==> src/rtl/pipeline_hazard_ctrl.sv <==
// Stall/flush controller for the PC and the four inter-stage pipeline buffers.
// Optional macro HAZARD_PERF_CNT_EN adds saturating stall_cycles/flush_events counters.
module pipeline_hazard_ctrl #(
    parameter int RW          = 3,
    parameter int MEM_TIMEOUT = 16,
    parameter int PCW         = 16
) (
    input  logic          clk,
    input  logic          rst,
    input  logic          idex_mem_read,
    input  logic [RW-1:0] idex_rd,
    input  logic          idex_rd_valid,
    input  logic [RW-1:0] ifid_rs1,
    input  logic [RW-1:0] ifid_rs2,
    input  logic          ifid_use_rs1,
    input  logic          ifid_use_rs2,
    input  logic          branch_taken,
    input  logic          exmem_mem_access,
    input  logic          mem_ready,
    output logic          pc_en,
    output logic          ifid_en,
    output logic          idex_en,
    output logic          exmem_en,
    output logic          memwb_en,
    output logic          ifid_flush,
    output logic          idex_flush,
    output logic          memwb_flush,
    output logic          mem_err,
`ifdef HAZARD_PERF_CNT_EN
    output logic [PCW-1:0] stall_cycles,
    output logic [PCW-1:0] flush_events,
`endif
    output logic [1:0]    state_o
);

    localparam int CW = (MEM_TIMEOUT > 0) ? $clog2(MEM_TIMEOUT + 1) : 1;
    localparam logic [1:0]    ST_RUN   = 2'd0;
    localparam logic [1:0]    ST_LU    = 2'd1;
    localparam logic [1:0]    ST_MW    = 2'd2;
    localparam logic [CW-1:0] CNT_LIM  = CW'(MEM_TIMEOUT);
    localparam logic [CW-1:0] CNT_MAX  = {CW{1'b1}};
    localparam logic [CW-1:0] CNT_ONE  = CW'(1'b1);
    localparam logic [CW-1:0] CNT_ZERO = {CW{1'b0}};

    logic [1:0]    state_r;
    logic [1:0]    state_nxt_s;
    logic [CW-1:0] cnt_r;
    logic [CW-1:0] cnt_nxt_s;
    logic          mem_err_r;
    logic          abort_s;
    logic          load_use_s;
    logic          mem_busy_s;
    logic          timeout_s;

    assign load_use_s = idex_mem_read & idex_rd_valid &
                        ((ifid_use_rs1 & (ifid_rs1 == idex_rd)) |
                         (ifid_use_rs2 & (ifid_rs2 == idex_rd)));
    assign mem_busy_s = exmem_mem_access & ~mem_ready;
    assign timeout_s  = (MEM_TIMEOUT != 0) && (cnt_r == CNT_LIM);
    assign state_o    = state_r;
    assign mem_err    = mem_err_r;

    // Mealy enable/flush decode and next-state/counter selection
    always_comb begin
        pc_en       = 1'b1;
        ifid_en     = 1'b1;
        idex_en     = 1'b1;
        exmem_en    = 1'b1;
        memwb_en    = 1'b1;
        ifid_flush  = 1'b0;
        idex_flush  = 1'b0;
        memwb_flush = 1'b0;
        abort_s     = 1'b0;
        state_nxt_s = ST_RUN;
        cnt_nxt_s   = CNT_ZERO;
        if (rst) begin
            {pc_en, ifid_en, idex_en, exmem_en, memwb_en} = 5'b00000;
        end else begin
            case (state_r)
                ST_RUN, ST_LU: begin
                    if (mem_busy_s) begin
                        {pc_en, ifid_en, idex_en, exmem_en, memwb_en} = 5'b00000;
                        cnt_nxt_s   = CNT_ONE;
                        state_nxt_s = ST_MW;
                    end else if (branch_taken) begin
                        ifid_flush = 1'b1;
                        idex_flush = 1'b1;
                    end else if (load_use_s && (state_r == ST_RUN)) begin
                        // A load-use seen in LU_STALL is the same hazard: one bubble per load
                        pc_en       = 1'b0;
                        ifid_en     = 1'b0;
                        idex_flush  = 1'b1;
                        state_nxt_s = ST_LU;
                    end else begin
                        state_nxt_s = ST_RUN;
                    end
                end
                ST_MW: begin
                    if (!mem_busy_s) begin
                        if (branch_taken) begin
                            ifid_flush = 1'b1;
                            idex_flush = 1'b1;
                        end else if (load_use_s) begin
                            pc_en       = 1'b0;
                            ifid_en     = 1'b0;
                            idex_flush  = 1'b1;
                            state_nxt_s = ST_LU;
                        end else begin
                            state_nxt_s = ST_RUN;
                        end
                    end else if (timeout_s) begin
                        memwb_flush = 1'b1;
                        abort_s     = 1'b1;
                    end else begin
                        {pc_en, ifid_en, idex_en, exmem_en, memwb_en} = 5'b00000;
                        state_nxt_s = ST_MW;
                        if (cnt_r != CNT_MAX) begin
                            cnt_nxt_s = cnt_r + CNT_ONE;
                        end else begin
                            cnt_nxt_s = cnt_r;
                        end
                    end
                end
                default: begin
                    state_nxt_s = ST_RUN;
                end
            endcase
        end
    end

    // State, wait counter and one-cycle abort pulse
    always_ff @(posedge clk) begin
        if (rst) begin
            state_r   <= ST_RUN;
            cnt_r     <= CNT_ZERO;
            mem_err_r <= 1'b0;
        end else begin
            state_r   <= state_nxt_s;
            cnt_r     <= cnt_nxt_s;
            mem_err_r <= abort_s;
        end
    end

`ifdef HAZARD_PERF_CNT_EN
    localparam logic [PCW-1:0] PC_MAX = {PCW{1'b1}};
    localparam logic [PCW-1:0] PC_ONE = PCW'(1'b1);

    // Saturating stall-cycle and flush-event counters
    always_ff @(posedge clk) begin
        if (rst) begin
            stall_cycles <= {PCW{1'b0}};
            flush_events <= {PCW{1'b0}};
        end else begin
            if (!pc_en && (stall_cycles != PC_MAX)) begin
                stall_cycles <= stall_cycles + PC_ONE;
            end else begin
                stall_cycles <= stall_cycles;
            end
            if ((ifid_flush | idex_flush | memwb_flush) && (flush_events != PC_MAX)) begin
                flush_events <= flush_events + PC_ONE;
            end else begin
                flush_events <= flush_events;
            end
        end
    end
`endif

endmodule
==> config.mk <==
export PLATFORM = asap7
export DESIGN_NAME = pipeline_hazard_ctrl
export DESIGN_NICKNAME = d
export VERILOG_FILES = /design/src/rtl/pipeline_hazard_ctrl.sv
export SDC_FILE = /design/constraint.sdc
export NUM_CORES = 1
export LEC_CHECK = 0
export ABC_AREA = 1
export BUFFER_PORTS_ARGS = -buffer_cell BUFx2_ASAP7_75t_R
export CAP_MARGIN = 40
export CELL_PAD_IN_SITES_DETAIL_PLACEMENT = 0
export CELL_PAD_IN_SITES_GLOBAL_PLACEMENT = 1
export CORE_ASPECT_RATIO = 0.7
export CORE_UTILIZATION = 38
export CORNER = BC
export DETAILED_ROUTE_END_ITERATION = 8
export PLACE_DENSITY = 0.82
export REMOVE_ABC_BUFFERS = 1
export SETUP_SLACK_MARGIN = 10.0
export SYNTH_ARGS = -nofsm -noshare
export SYNTH_HDL_FRONTEND = slang
export SYNTH_SLANG_ARGS = --single-unit
==> constraint.sdc <==
# times in ps, capacitances in fF
create_clock -name clk -period 350 [get_ports clk]
set_clock_uncertainty 15 [all_clocks]
set_input_delay 35 -clock clk [delete_from_list [all_inputs] [get_ports clk]]
set_output_delay 35 -clock clk [all_outputs]
set_load 1 [all_outputs]
# After elaboration in Yosys (flattened, before gate mapping)
# Index checks and enable logic that the tools add are counted.
# word_totals
ff_bits	8
inputBits	18
out_inout_bits	11
word_cells	63
# classes
addsub	1
n_eq_ne	7
mux	41
bitwise_logic	7
reduce_logical	4
# ops
operator	n
1-bit 2-to-1 mux	30
5-bit 2-to-1 mux	3
5-bit one-hot mux with 2 select lines	1
3-bit == test	2
2-bit 2-to-1 mux	3
1-bit one-hot mux with 2 select lines	3
5-bit by 1-bit adder with 5-bit output, second input constant	1
1-bit bitwise AND	5
5-bit == test, second input constant	1
5-bit != test, second input constant	1
4-bit != test, second input constant	1
2-bit one-hot mux with 2 select lines	1
3-bit OR reduction	1
2-bit by 1-bit == test with 1-bit output, second input constant	1
2-bit == test, second input constant	1
2-bit zero test	1
2-bit OR reduction	1
1-bit logical AND	1
1-bit NOT	1
1-bit bitwise OR	1

# Longest topological paths before layout
# Gate-level depths: netlist of the first run.
# logic_depth
depth_word	10
depth_mapped	8
ltp_nobuf	7

# Least setup slack after synthesis of the first run
# Ideal clock, no wire load.
# synth_timing
path_kind	register to output
start	reg cnt_r[0]
end	out pc_en
arrival_ps	148.7
required_ps	300.0
setup_slack_ps	151.3
path_stages_with_launch	8
n_path_buf	1
path_cell_list	DFFHQNx1 AND4x2 NAND2x2 NAND2x2 AND2x4 OAI21x1 AOI21x1 BUFx2
# synth_between
elab_chain_len	5
# synth_rtl
element	line_no	rtl
from (decl)	47	logic [CW-1:0] cnt_r;
from (signal assigned)	139	cnt_r <= cnt_nxt_s;
5-bit == test	59	assign timeout_s = (MEM_TIMEOUT != 0) && (cnt_r == CNT_LIM);
1-bit 2-to-1 mux (2 in a row)	--	
1-bit one-hot mux with 2 select lines	--	
1-bit 2-to-1 mux	--	
to (decl)	20	output logic pc_en,
# No other way between the ends.

# Worst setup path after layout of the first run
# layout_timing
start	reg cnt_r[0]
end	out pc_en
# layout_between
elab_chain_len	5
# layout_rtl
element	line_no	rtl
5-bit == test	59	
1-bit 2-to-1 mux	111	end else if (timeout_s) begin
1-bit 2-to-1 mux	99	if (!mem_busy_s) begin
1-bit one-hot mux with 2 select lines	79	case (state_r)
1-bit 2-to-1 mux	76	if (rst) begin
# No other way between the ends.

==> results of run 1 <==
==> power breakdown <==
part	switching (mW)	total [mW]	internal, mW
registers	0.000846	0.0360	0.0351
clock network	0.0110	0.0225	0.0115
logic	0.0110	0.0249	0.0139
==> logic make-up (layout without fill, tap and decap cells) <==
logic type | after synthesis | after routing
AND/OR/NAND/NOR | 35 | 35
buffers and inverters | 20 | 47
AO/OA/AOI/OAI | 13 | 13
flip-flops | 8 | 8
XOR/XNOR | 6 | 6
==> cells in the final DEF, fill, tap and decap left out, drive strengths merged <==
master / netlist / final
BUF: 4 / 31
INV: 16 / 16
NOR2: 10 / 10
NAND2: 10 / 10
DFFHQN: 8 / 8
XOR2: 6 / 6
AND2: 6 / 6
AOI21: 4 / 4
AND3: 4 / 4
OAI21: 3 / 3
AO21: 3 / 3
AND4: 3 / 3
OA21: 2 / 2
OA211: 1 / 1
OR3: 1 / 1
OR5: 1 / 1
==> final timing paths <==
kind / endpoint / slack (ps) / cells after the start
setup / recovery: pc_en / 116 / 7
hold / removal: cnt_r[1] / 7 / 2
hold reg to reg: cnt_r[3] / 34 / 2
setup reg to reg: cnt_r[2] / 180 / 6
==> critical path: stages (launching register included) <==
cell                  delay, ps
DFFHQNx1_ASAP7_75t_R         47
AND4x2_ASAP7_75t_R           35
NAND2x2_ASAP7_75t_R          11
NAND2x2_ASAP7_75t_R          13
AND2x4_ASAP7_75t_R           15
OAI21x1_ASAP7_75t_R           8
AOI21x1_ASAP7_75t_R          10
BUFx2_ASAP7_75t_R            16
==> sequential cells by signal (all words and copies together), names as in the netlist <==
register and flops:
state_o 2, cnt_r 5, mem_err 1
==> synthesized netlist by cell type (all sizes together) <==
master and number:
AND4 3, XOR2 6, AOI21 4, AND2 6, INV 16, OR3 1, DFFHQN 8, OA211 1
AO21 3, OA21 2, AND3 4, OR5 1, NOR2 10, OAI21 3, BUF 4, NAND2 10
==> final cells by class <==
cell class	count	share of cell area, %
Tap cell	30	7.15
Sequential cell	8	19.1
Clock buffer	3	1.79
Inverter	16	6.44
Timing Repair Buffer	28	16.7
Multi-Input combinational cell	54	48.9
==> metal layers <==
layer / part of all wire [%] / wire, µm / global-route usage [%]
M2: 43 / 72 / 11.5
M3: 38 / 63 / 7.27
M4: 11 / 18 / 2.40
M5: 7.8 / 13 / 2.38
M6: 0 / 0 / 0
M7: 0 / 0 / 0
==> stage by stage <==
step | hold slack, ps | setup WS [ps]
final | 6.89 | 116
after global routing | 6.52 | 108
after CTS | 6.36 | 115
after detailed placement | 33.2 | 145
after global placement | 33.3 | 146
after floorplan | 14.7 | 166
==> results.json, run 1 <==
{
  "totalNegativeSetupSlack_ps": 0,
  "cts.repair_timing.setup_buffer_count": 0,
  "num-fill-cells": 141,
  "syn_area_per_cell_um2": 0.115,
  "grt_usage_pct": 4.72,
  "place_hpwl_um": 145,
  "final_util_pct": 51.3,
  "effective_utilization_at_floorplan_pct": 39.4,
  "layout.cell_area.non_filler_um2": 12.2,
  "wl_um": 167,
  "critPathLaunchType": "flip-flop",
  "cellLeakagePower_nw": 7.81,
  "post_synth_inst_count": 82,
  "core-area_um2": 23.8,
  "grt_pass1_vias": 705,
  "rsz0062_at_grt": "false",
  "root_buffer": "BUFx2_ASAP7_75t_R",
  "routabilityCongestion": 0.459,
  "fp.dieArea_um2": 48.9,
  "regToRegStartpoint": "cnt_r[0]",
  "synth_top_area_share_pct": 24.8,
  "placementRows": 15,
  "via_count": 758,
  "synth_fa_ha_area_share_pct": 0,
  "run_status": "finished clean",
  "power_uw": 83.4,
  "final-hold-violation-count": 0,
  "drtIter0Drc": 0,
  "grt_first_pass_wirelength_um": 279,
  "achievable-frequency_mhz": 4270,
  "final_period_minus_worst_setup_slack_ps": 234,
  "io_buffers": 28,
  "ys_seq_elements": 8,
  "grt_max_degree": 7,
  "timing.slew.headroom_pct": 85.3,
  "antenna_cells_inserted": 0,
  "number_of_placed_instances_with_taps_included": 136,
  "final.period_utilization_pct": 67.0,
  "insertion_delay_ps": 27,
  "timing.final.setup_violations": 0,
  "cts.reportedPaths.clkPinSlew_ps": 11,
  "synth-xor-area-share_pct": 10.2,
  "synth.distinct_cells": 23,
  "synthToLayoutAreaGrowth_pct": 30.3,
  "floorplan.die.width_um": 7.94,
  "critPathCaptureType": "primary output",
  "cts_hold_repair.buffers": 0,
  "area_occupied_by_multi_input_gates_um2": 5.98,
  "combinational_family_with_the_most_area_after_synthesis": "simple AND/OR/NAND/NOR gates",
  "critical_path.startpoint": "cnt_r[0]",
  "boundaryPins": 29,
  "clock_sink_count": 8,
  "maxSlewViolCount": 0,
  "tritoncts_buffer_count": 3,
  "cts.htree.levels": 1,
  "worstPathRequired_ps": 300,
  "layout.area.seq_um2": 2.33,
  "proportion_of_layout_cells_with_a_drive_suffix_above_1_pct": 50.5,
  "drt-wirelength-per-cell_um": 1.20,
  "cts_tree": "done",
  "placedInstanceArea_um2": 12.0,
  "timing_worst_slew_pin_value_ps": 47.1,
  "postCtsResizedCells": 0,
  "grt_remaining_overflow": 0,
  "layout.cells.non_filler": 139,
  "syn-cell-area_um2": 9.39,
  "worst_vdd_ir_v": 0.00202,
  "crit_path_max_fo": 4,
  "hold_class": "input port to flip-flop",
  "powerDensity_nw_per_um2": 6820,
  "die-height_um": 6.16,
  "worstSetupPathType": "flip-flop to primary output",
  "sequential_fraction_of_the_synthesis_area_pct": 24.8,
  "synth_compound_gate_area_share_pct": 14.9,
  "num-nets-final": 129,
  "route.antenna.remaining_nets": 0,
  "cp_data_arrival_time_ps": 184,
  "drc": 0,
  "clockBufferDepth": 2,
  "post_synth_and_or_nand_nor_area_fraction_pct": 38.5,
  "vias_per_cell": 5.45,
  "yosysTopAreaCell": "DFFHQNx1_ASAP7_75t_R",
  "synth.top_cells.by_area": "DFFHQNx1_ASAP7_75t_R (25%), XOR2x2_ASAP7_75t_R (10%), NOR2x1_ASAP7_75t_R (8.4%)",
  "max_capacitance_violation_count": 0,
  "synth_warn": 1,
  "tritonroute_pass_1_iters": 1,
  "hold_path.startpoint": "rst"
}
(Power assumes the default switching activity.)
==> run 2, diff against run 1 <==
- CORE_UTILIZATION: 38 -> 32
- PLACE_DENSITY: 0.82 -> 0.73
- clock period: 350 -> 208 ps (I/O delays scaled with it)
==> run 2 against run 1 <==
Flip-flop and latch count unchanged; setup slack got worse by 120 ps; sequential share of layout area fell by 1.9 points; critical path depth is the same; die area is 13% higher; combinational power increased by 94%; via count up 1.3%; critical path type unchanged; highest routed layer unchanged.
==> results.json, run 2 (synthesis results as in run 1) <==
{
  "most_prevalent_standard_cell_on_the_critical_path": "NAND2x2_ASAP7_75t_R",
  "area_occupied_by_multi_input_gates_um2": 6.09,
  "routabilityCongestion": 0.472,
  "grt_pass1_vias": 757,
  "cts.reportedPaths.clkPinSlew_ps": 12,
  "num-fill-cells": 160,
  "hold_class": "input port to flip-flop",
  "maxSlewViolCount": 0,
  "num-nets-final": 142,
  "grt_remaining_overflow": 0,
  "insertion_delay_ps": 28,
  "core-area_um2": 27.8,
  "largest_reg_flops": 5,
  "tritoncts_buffer_count": 3,
  "fp.dieArea_um2": 55.4,
  "cp_data_arrival_time_ps": 172,
  "crit_family": "simple AND/OR/NAND/NOR gates",
  "grt_max_degree": 6,
  "timing.slew.headroom_pct": 90.6,
  "cellLeakagePower_nw": 9.70,
  "timing.final.setup_violations": 0,
  "worst_vdd_ir_v": 0.00155,
  "route.antenna.remaining_nets": 0,
  "m3_wirelength_um": 84,
  "synthToLayoutAreaGrowth_pct": 45.2,
  "die-height_um": 6.53,
  "floorplan.die.width_um": 8.47,
  "effective_utilization_at_floorplan_pct": 33.8,
  "worstSetupPathType": "flip-flop to primary output",
  "topRoutingLayerUsed": "M5",
  "clockBufferDepth": 2,
  "rsz0062_at_grt": "true",
  "m4_wirelength_um": 21,
  "vias_per_cell": 4.99,
  "layout.cells.non_filler": 154,
  "cts.htree.levels": 1,
  "post_route_m2_wirelength_um": 72,
  "grt_first_pass_wirelength_um": 304,
  "power_uw": 148,
  "ff2ff_setup_slack_ps": 33,
  "timing_worst_slew_pin_value_ps": 30.1,
  "worstPathRequired_ps": 172,
  "place_hpwl_um": 157,
  "layout.cells.most_common_list": "BUFx2_ASAP7_75t_R (27), BUFx3_ASAP7_75t_R (17), INVx1_ASAP7_75t_R (12)",
  "layout.cells.most_common": "BUFx2_ASAP7_75t_R",
  "placementRows": 16,
  "grt_usage_pct": 4.41,
  "critPathCaptureType": "primary output",
  "max_flop_register": "cnt_r",
  "critical-path-max-stage-delay_ps": 42,
  "drt-wirelength-per-cell_um": 1.25,
  "clock_sink_count": 8,
  "boundaryPins": 29,
  "drtIter0Drc": 9,
  "drc": 0,
  "via_count": 768,
  "number_of_placed_instances_with_taps_included": 139,
  "place_worst_setup_slack_ps": 22.7,
  "finalWorstSetupSlack_ps": 0.0607,
  "cts_tree": "done",
  "achievable-frequency_mhz": 4810,
  "worst_path_max_delay_cell": "DFFHQNx1_ASAP7_75t_R",
  "layout.area.seq_um2": 2.35,
  "run_status": "finished clean",
  "final.period_utilization_pct": 100,
  "crit_path_max_fo": 3,
  "critPathLaunchType": "flip-flop",
  "final-hold-violation-count": 0,
  "io_buffers": 28,
  "max_capacitance_violation_count": 0,
  "proportion_of_layout_cells_with_a_drive_suffix_above_1_pct": 59.0,
  "root_buffer": "BUFx2_ASAP7_75t_R",
  "tritonroute_pass_1_iters": 2,
  "wl_um": 192,
  "critPathBufInv": 2,
  "path_cells": "AND4x2 > NAND2x2 > NAND2x2 > BUFx3 > NAND2x2 > NOR2x2 > BUFx3",
  "antenna_cells_inserted": 0,
  "final_period_minus_worst_setup_slack_ps": 208,
  "powerDensity_nw_per_um2": 10900
}
-- run 2: cell types whose count changed in the layout (fill, tap and decap cells not counted) --
cell,delta
NAND2x2_ASAP7_75t_R,+1
BUFx3_ASAP7_75t_R,+17
DFFHQNx1_ASAP7_75t_R,-1
DFFHQNx2_ASAP7_75t_R,+1
NOR2x1_ASAP7_75t_R,-1
NAND2x1_ASAP7_75t_R,-1
BUFx2_ASAP7_75t_R,-4
INVx1_ASAP7_75t_R,-1
INVx2_ASAP7_75t_R,+1
NOR2x2_ASAP7_75t_R,+1
-- run 2: per-layer routing --
layer / track usage (%) / vias up
M7: 0 / -
M6: 0 / 0
M5: 2.02 / 0
M4: 2.72 / 16
M3: 7.85 / 48
M2: 9.27 / 370
M1: - / 334
-- run 2: what timing repair did --
item	in CTS	in global routing
pin swaps	5	3
gates resized for setup	7	3
setup buffers	5	5
endpoints found under the setup margin	7	7
hold buffers	2	0
hold endpoints to repair	3	0
-- run 2: where the power goes --
| part | internal [mW] | switching [mW] |
|---|---|---|
| sequential | 0.0591 | 0.000828 |
| clock | 0.0194 | 0.0205 |
| combinational | 0.0276 | 0.0208 |
-- run 2: worst paths after layout --
check,start,to,depth (start not counted)
setup / recovery,cnt_r[3],idex_en,7
hold / removal,rst,cnt_r[0],3
setup reg to reg,cnt_r[1],cnt_r[2],7
hold reg to reg,cnt_r[4],cnt_r[3],2
-- run 2: metrics by stage --
stage	hold slack, ps	util [%]	setup TNS [ps]	area [µm²]
4_1_cts	3.79	47.1	-11.2	13.1
6_report	5.26	49.1	0	13.6
3_3_place_gp	21.9	43.8	0	12.2
5_1_grt	5.80	49.1	-27.7	13.6
2_1_floorplan	0.534	-	0	9.10
3_5_place_dp	21.6	43.8	0	12.2
-- run 2: area by class of cell --
class,count,share of cell area (%)
clock buffer,3,1.60
sequential,8,17.2
timing repair buffer,41,23.7
tap,32,6.84
multi-input combinational,54,44.7
inverter,16,5.88
-- run 2: worst min-delay path, stage by stage --
cell	delay [ps]
BUFx2_ASAP7_75t_R	16
BUFx2_ASAP7_75t_R	17
AOI21x1_ASAP7_75t_R	6
==> run 3, diff against run 2 <==
- CORE_UTILIZATION: 32 -> 36
- PLACE_DENSITY: 0.73 -> 0.78
- clock period: 208 -> 230 ps (I/O delays scaled with it)
==> run 3 against run 2 <==
Critical path depth stayed put; die area is 8.2% lower; cell count is 6.5% lower; register-to-register slack better by 23 ps; wire length is 13% lower; non-clock buffer count is 8 lower; combinational power is 19% lower; sequential share of layout area is 1.3 points higher; global-route usage is 0.20 points lower; largest power group unchanged; first-iteration DRC count is 67% lower.
==> results.json, run 3 (synthesis results as in run 1) <==
{
  "run_status": "finished clean",
  "placementRows": 15,
  "worstSetupPathType": "flip-flop to primary output",
  "boundaryPins": 29,
  "root_buffer": "BUFx2_ASAP7_75t_R",
  "routabilityCongestion": 0.482,
  "hold_path.startpoint": "rst",
  "totalNegativeSetupSlack_ps": 0,
  "cts_tree": "done",
  "die-height_um": 6.27,
  "cp_data_arrival_time_ps": 176,
  "floorplan.die.width_um": 8.10,
  "most_prevalent_standard_cell_on_the_critical_path": "NAND2x2_ASAP7_75t_R",
  "num-fill-cells": 131,
  "grt_pass1_vias": 681,
  "worstPathRequired_ps": 192,
  "place_hpwl_um": 146,
  "maxSlewViolCount": 0,
  "timing.rr.end": "cnt_r[2]",
  "hold_class": "input port to flip-flop",
  "grt_max_degree": 7,
  "io_buffers": 28,
  "max_capacitance_violation_count": 0,
  "layout.cells.most_common": "BUFx2_ASAP7_75t_R",
  "proportion_of_layout_cells_with_a_drive_suffix_above_1_pct": 53.5,
  "r2r_cells": 7,
  "timing.slew.headroom_pct": 89.8,
  "powerDensity_nw_per_um2": 10100,
  "worst_path_max_delay_cell": "DFFHQNx1_ASAP7_75t_R",
  "tritonroute_pass_1_iters": 2,
  "final-hold-violation-count": 0,
  "crit_path_max_fo": 4,
  "critPathCapture": "pc_en",
  "synthToLayoutAreaGrowth_pct": 34.8,
  "cp_num_cells": 7,
  "num-nets-final": 134,
  "insertion_delay_ps": 27,
  "wl_um": 168,
  "regToRegStartpoint": "cnt_r[0]",
  "effective_utilization_at_floorplan_pct": 38.3,
  "tritoncts_buffer_count": 3,
  "layout.cells.most_common_list": "BUFx2_ASAP7_75t_R (33), INVx1_ASAP7_75t_R (13), NOR2x1_ASAP7_75t_R (9)",
  "cts.reportedPaths.clkPinSlew_ps": 11,
  "number_of_placed_instances_with_taps_included": 136,
  "clockBufferDepth": 2,
  "fp.dieArea_um2": 50.8,
  "cellLeakagePower_nw": 8.38,
  "largest_reg_flops": 5,
  "vias_per_cell": 5.07,
  "antenna_cells_inserted": 0,
  "drc": 0,
  "via_count": 730,
  "max_flop_register": "cnt_r",
  "route.antenna.remaining_nets": 0,
  "timing_worst_slew_pin_value_ps": 32.6,
  "critPathLaunchType": "flip-flop",
  "critPathCaptureType": "primary output",
  "grt_remaining_overflow": 0,
  "critical-path-max-stage-delay_ps": 41,
  "core-area_um2": 24.5,
  "drt-wirelength-per-cell_um": 1.17,
  "drtIter0Drc": 3,
  "grt_first_pass_wirelength_um": 273,
  "achievable-frequency_mhz": 4670,
  "path_cells": "AND4x2 > NAND2x2 > NAND2x2 > AND2x4 > OAI21x1 > AOI21x1 > BUFx2",
  "worst_vdd_ir_v": 0.00249,
  "crit_family": "simple AND/OR/NAND/NOR gates",
  "critical_path.startpoint": "cnt_r[1]",
  "final_period_minus_worst_setup_slack_ps": 214,
  "final.period_utilization_pct": 93.1,
  "rsz0062_at_grt": "true",
  "critPathBufInv": 1,
  "ff2ff_setup_slack_ps": 57,
  "clock_sink_count": 8,
  "cts.htree.levels": 1,
  "grt_usage_pct": 4.22,
  "timing.final.setup_violations": 0,
  "layout.cells.non_filler": 144
}
==> run 3: repair_timing <==
| action | in CTS | in global routing |
|---|---|---|
| setup endpoints to repair | 2 | 2 |
| setup buffers | 1 | 2 |
| hold endpoints to repair | 3 | 0 |
| pin swaps | 0 | 1 |
| gates resized for setup | 0 | 1 |
| gates cloned | 0 | 0 |
| hold buffers | 2 | 0 |
==> run 3: final cells by class <==
| type | count | area [µm²] | area share (%) |
|---|---|---|---|
| sequential | 8 | 2.35 | 18.5 |
| inverter | 16 | 0.787 | 6.22 |
| multi-input combinational | 54 | 5.98 | 47.2 |
| timing repair buffer | 33 | 2.45 | 19.4 |
| clock buffer | 3 | 0.219 | 1.73 |
| tap | 30 | 0.875 | 6.91 |
==> run 3: metrics by stage <==
step,setup slack (ps),hold WS [ps],util [%],power [mW],cell area [µm²]
finish,15.8,4.91,51.7,0.128,12.7
global route,8.99,5.52,51.7,0.132,12.7
CTS,11.4,5.11,50.9,0.129,12.5
detailed placement,39.2,23.4,49.0,0.0944,12.0
global placement,41.0,23.6,49.0,0.0944,12.0
floorplan,57.8,2.73,-,0.0805,9.10
==> run 3: tightest hold or removal path, cell delays in order <==
cell and delay [ps]:
BUFx2_ASAP7_75t_R 10, BUFx2_ASAP7_75t_R 18, AOI21x1_ASAP7_75t_R 7
==> run 3: how the worst min path moves through the flow <==
stage / endpoint / depth (start not counted)
5_1_grt: cnt_r[1] / 3
2_1_floorplan: cnt_r[0] / 1
3_5_place_dp: cnt_r[0] / 2
6_report: cnt_r[0] / 3
3_3_place_gp: cnt_r[1] / 2
4_1_cts: cnt_r[0] / 3
==> run 3: layer usage <==
metal  vias up  routed length (µm)  track usage [%]
M3          49                  60             5.80
M1         318                   -                -
M2         352                  78             10.2
M4          11                  21             3.13
M5           0                   8             2.11
M6           0                   0                0
M7           -                   0                0
==> run 3: power breakdown <==
| part | switching [mW] | internal [mW] |
|---|---|---|
| Combinational | 0.0173 | 0.0222 |
| Clock | 0.0170 | 0.0174 |
| Sequential | 0.000993 | 0.0535 |
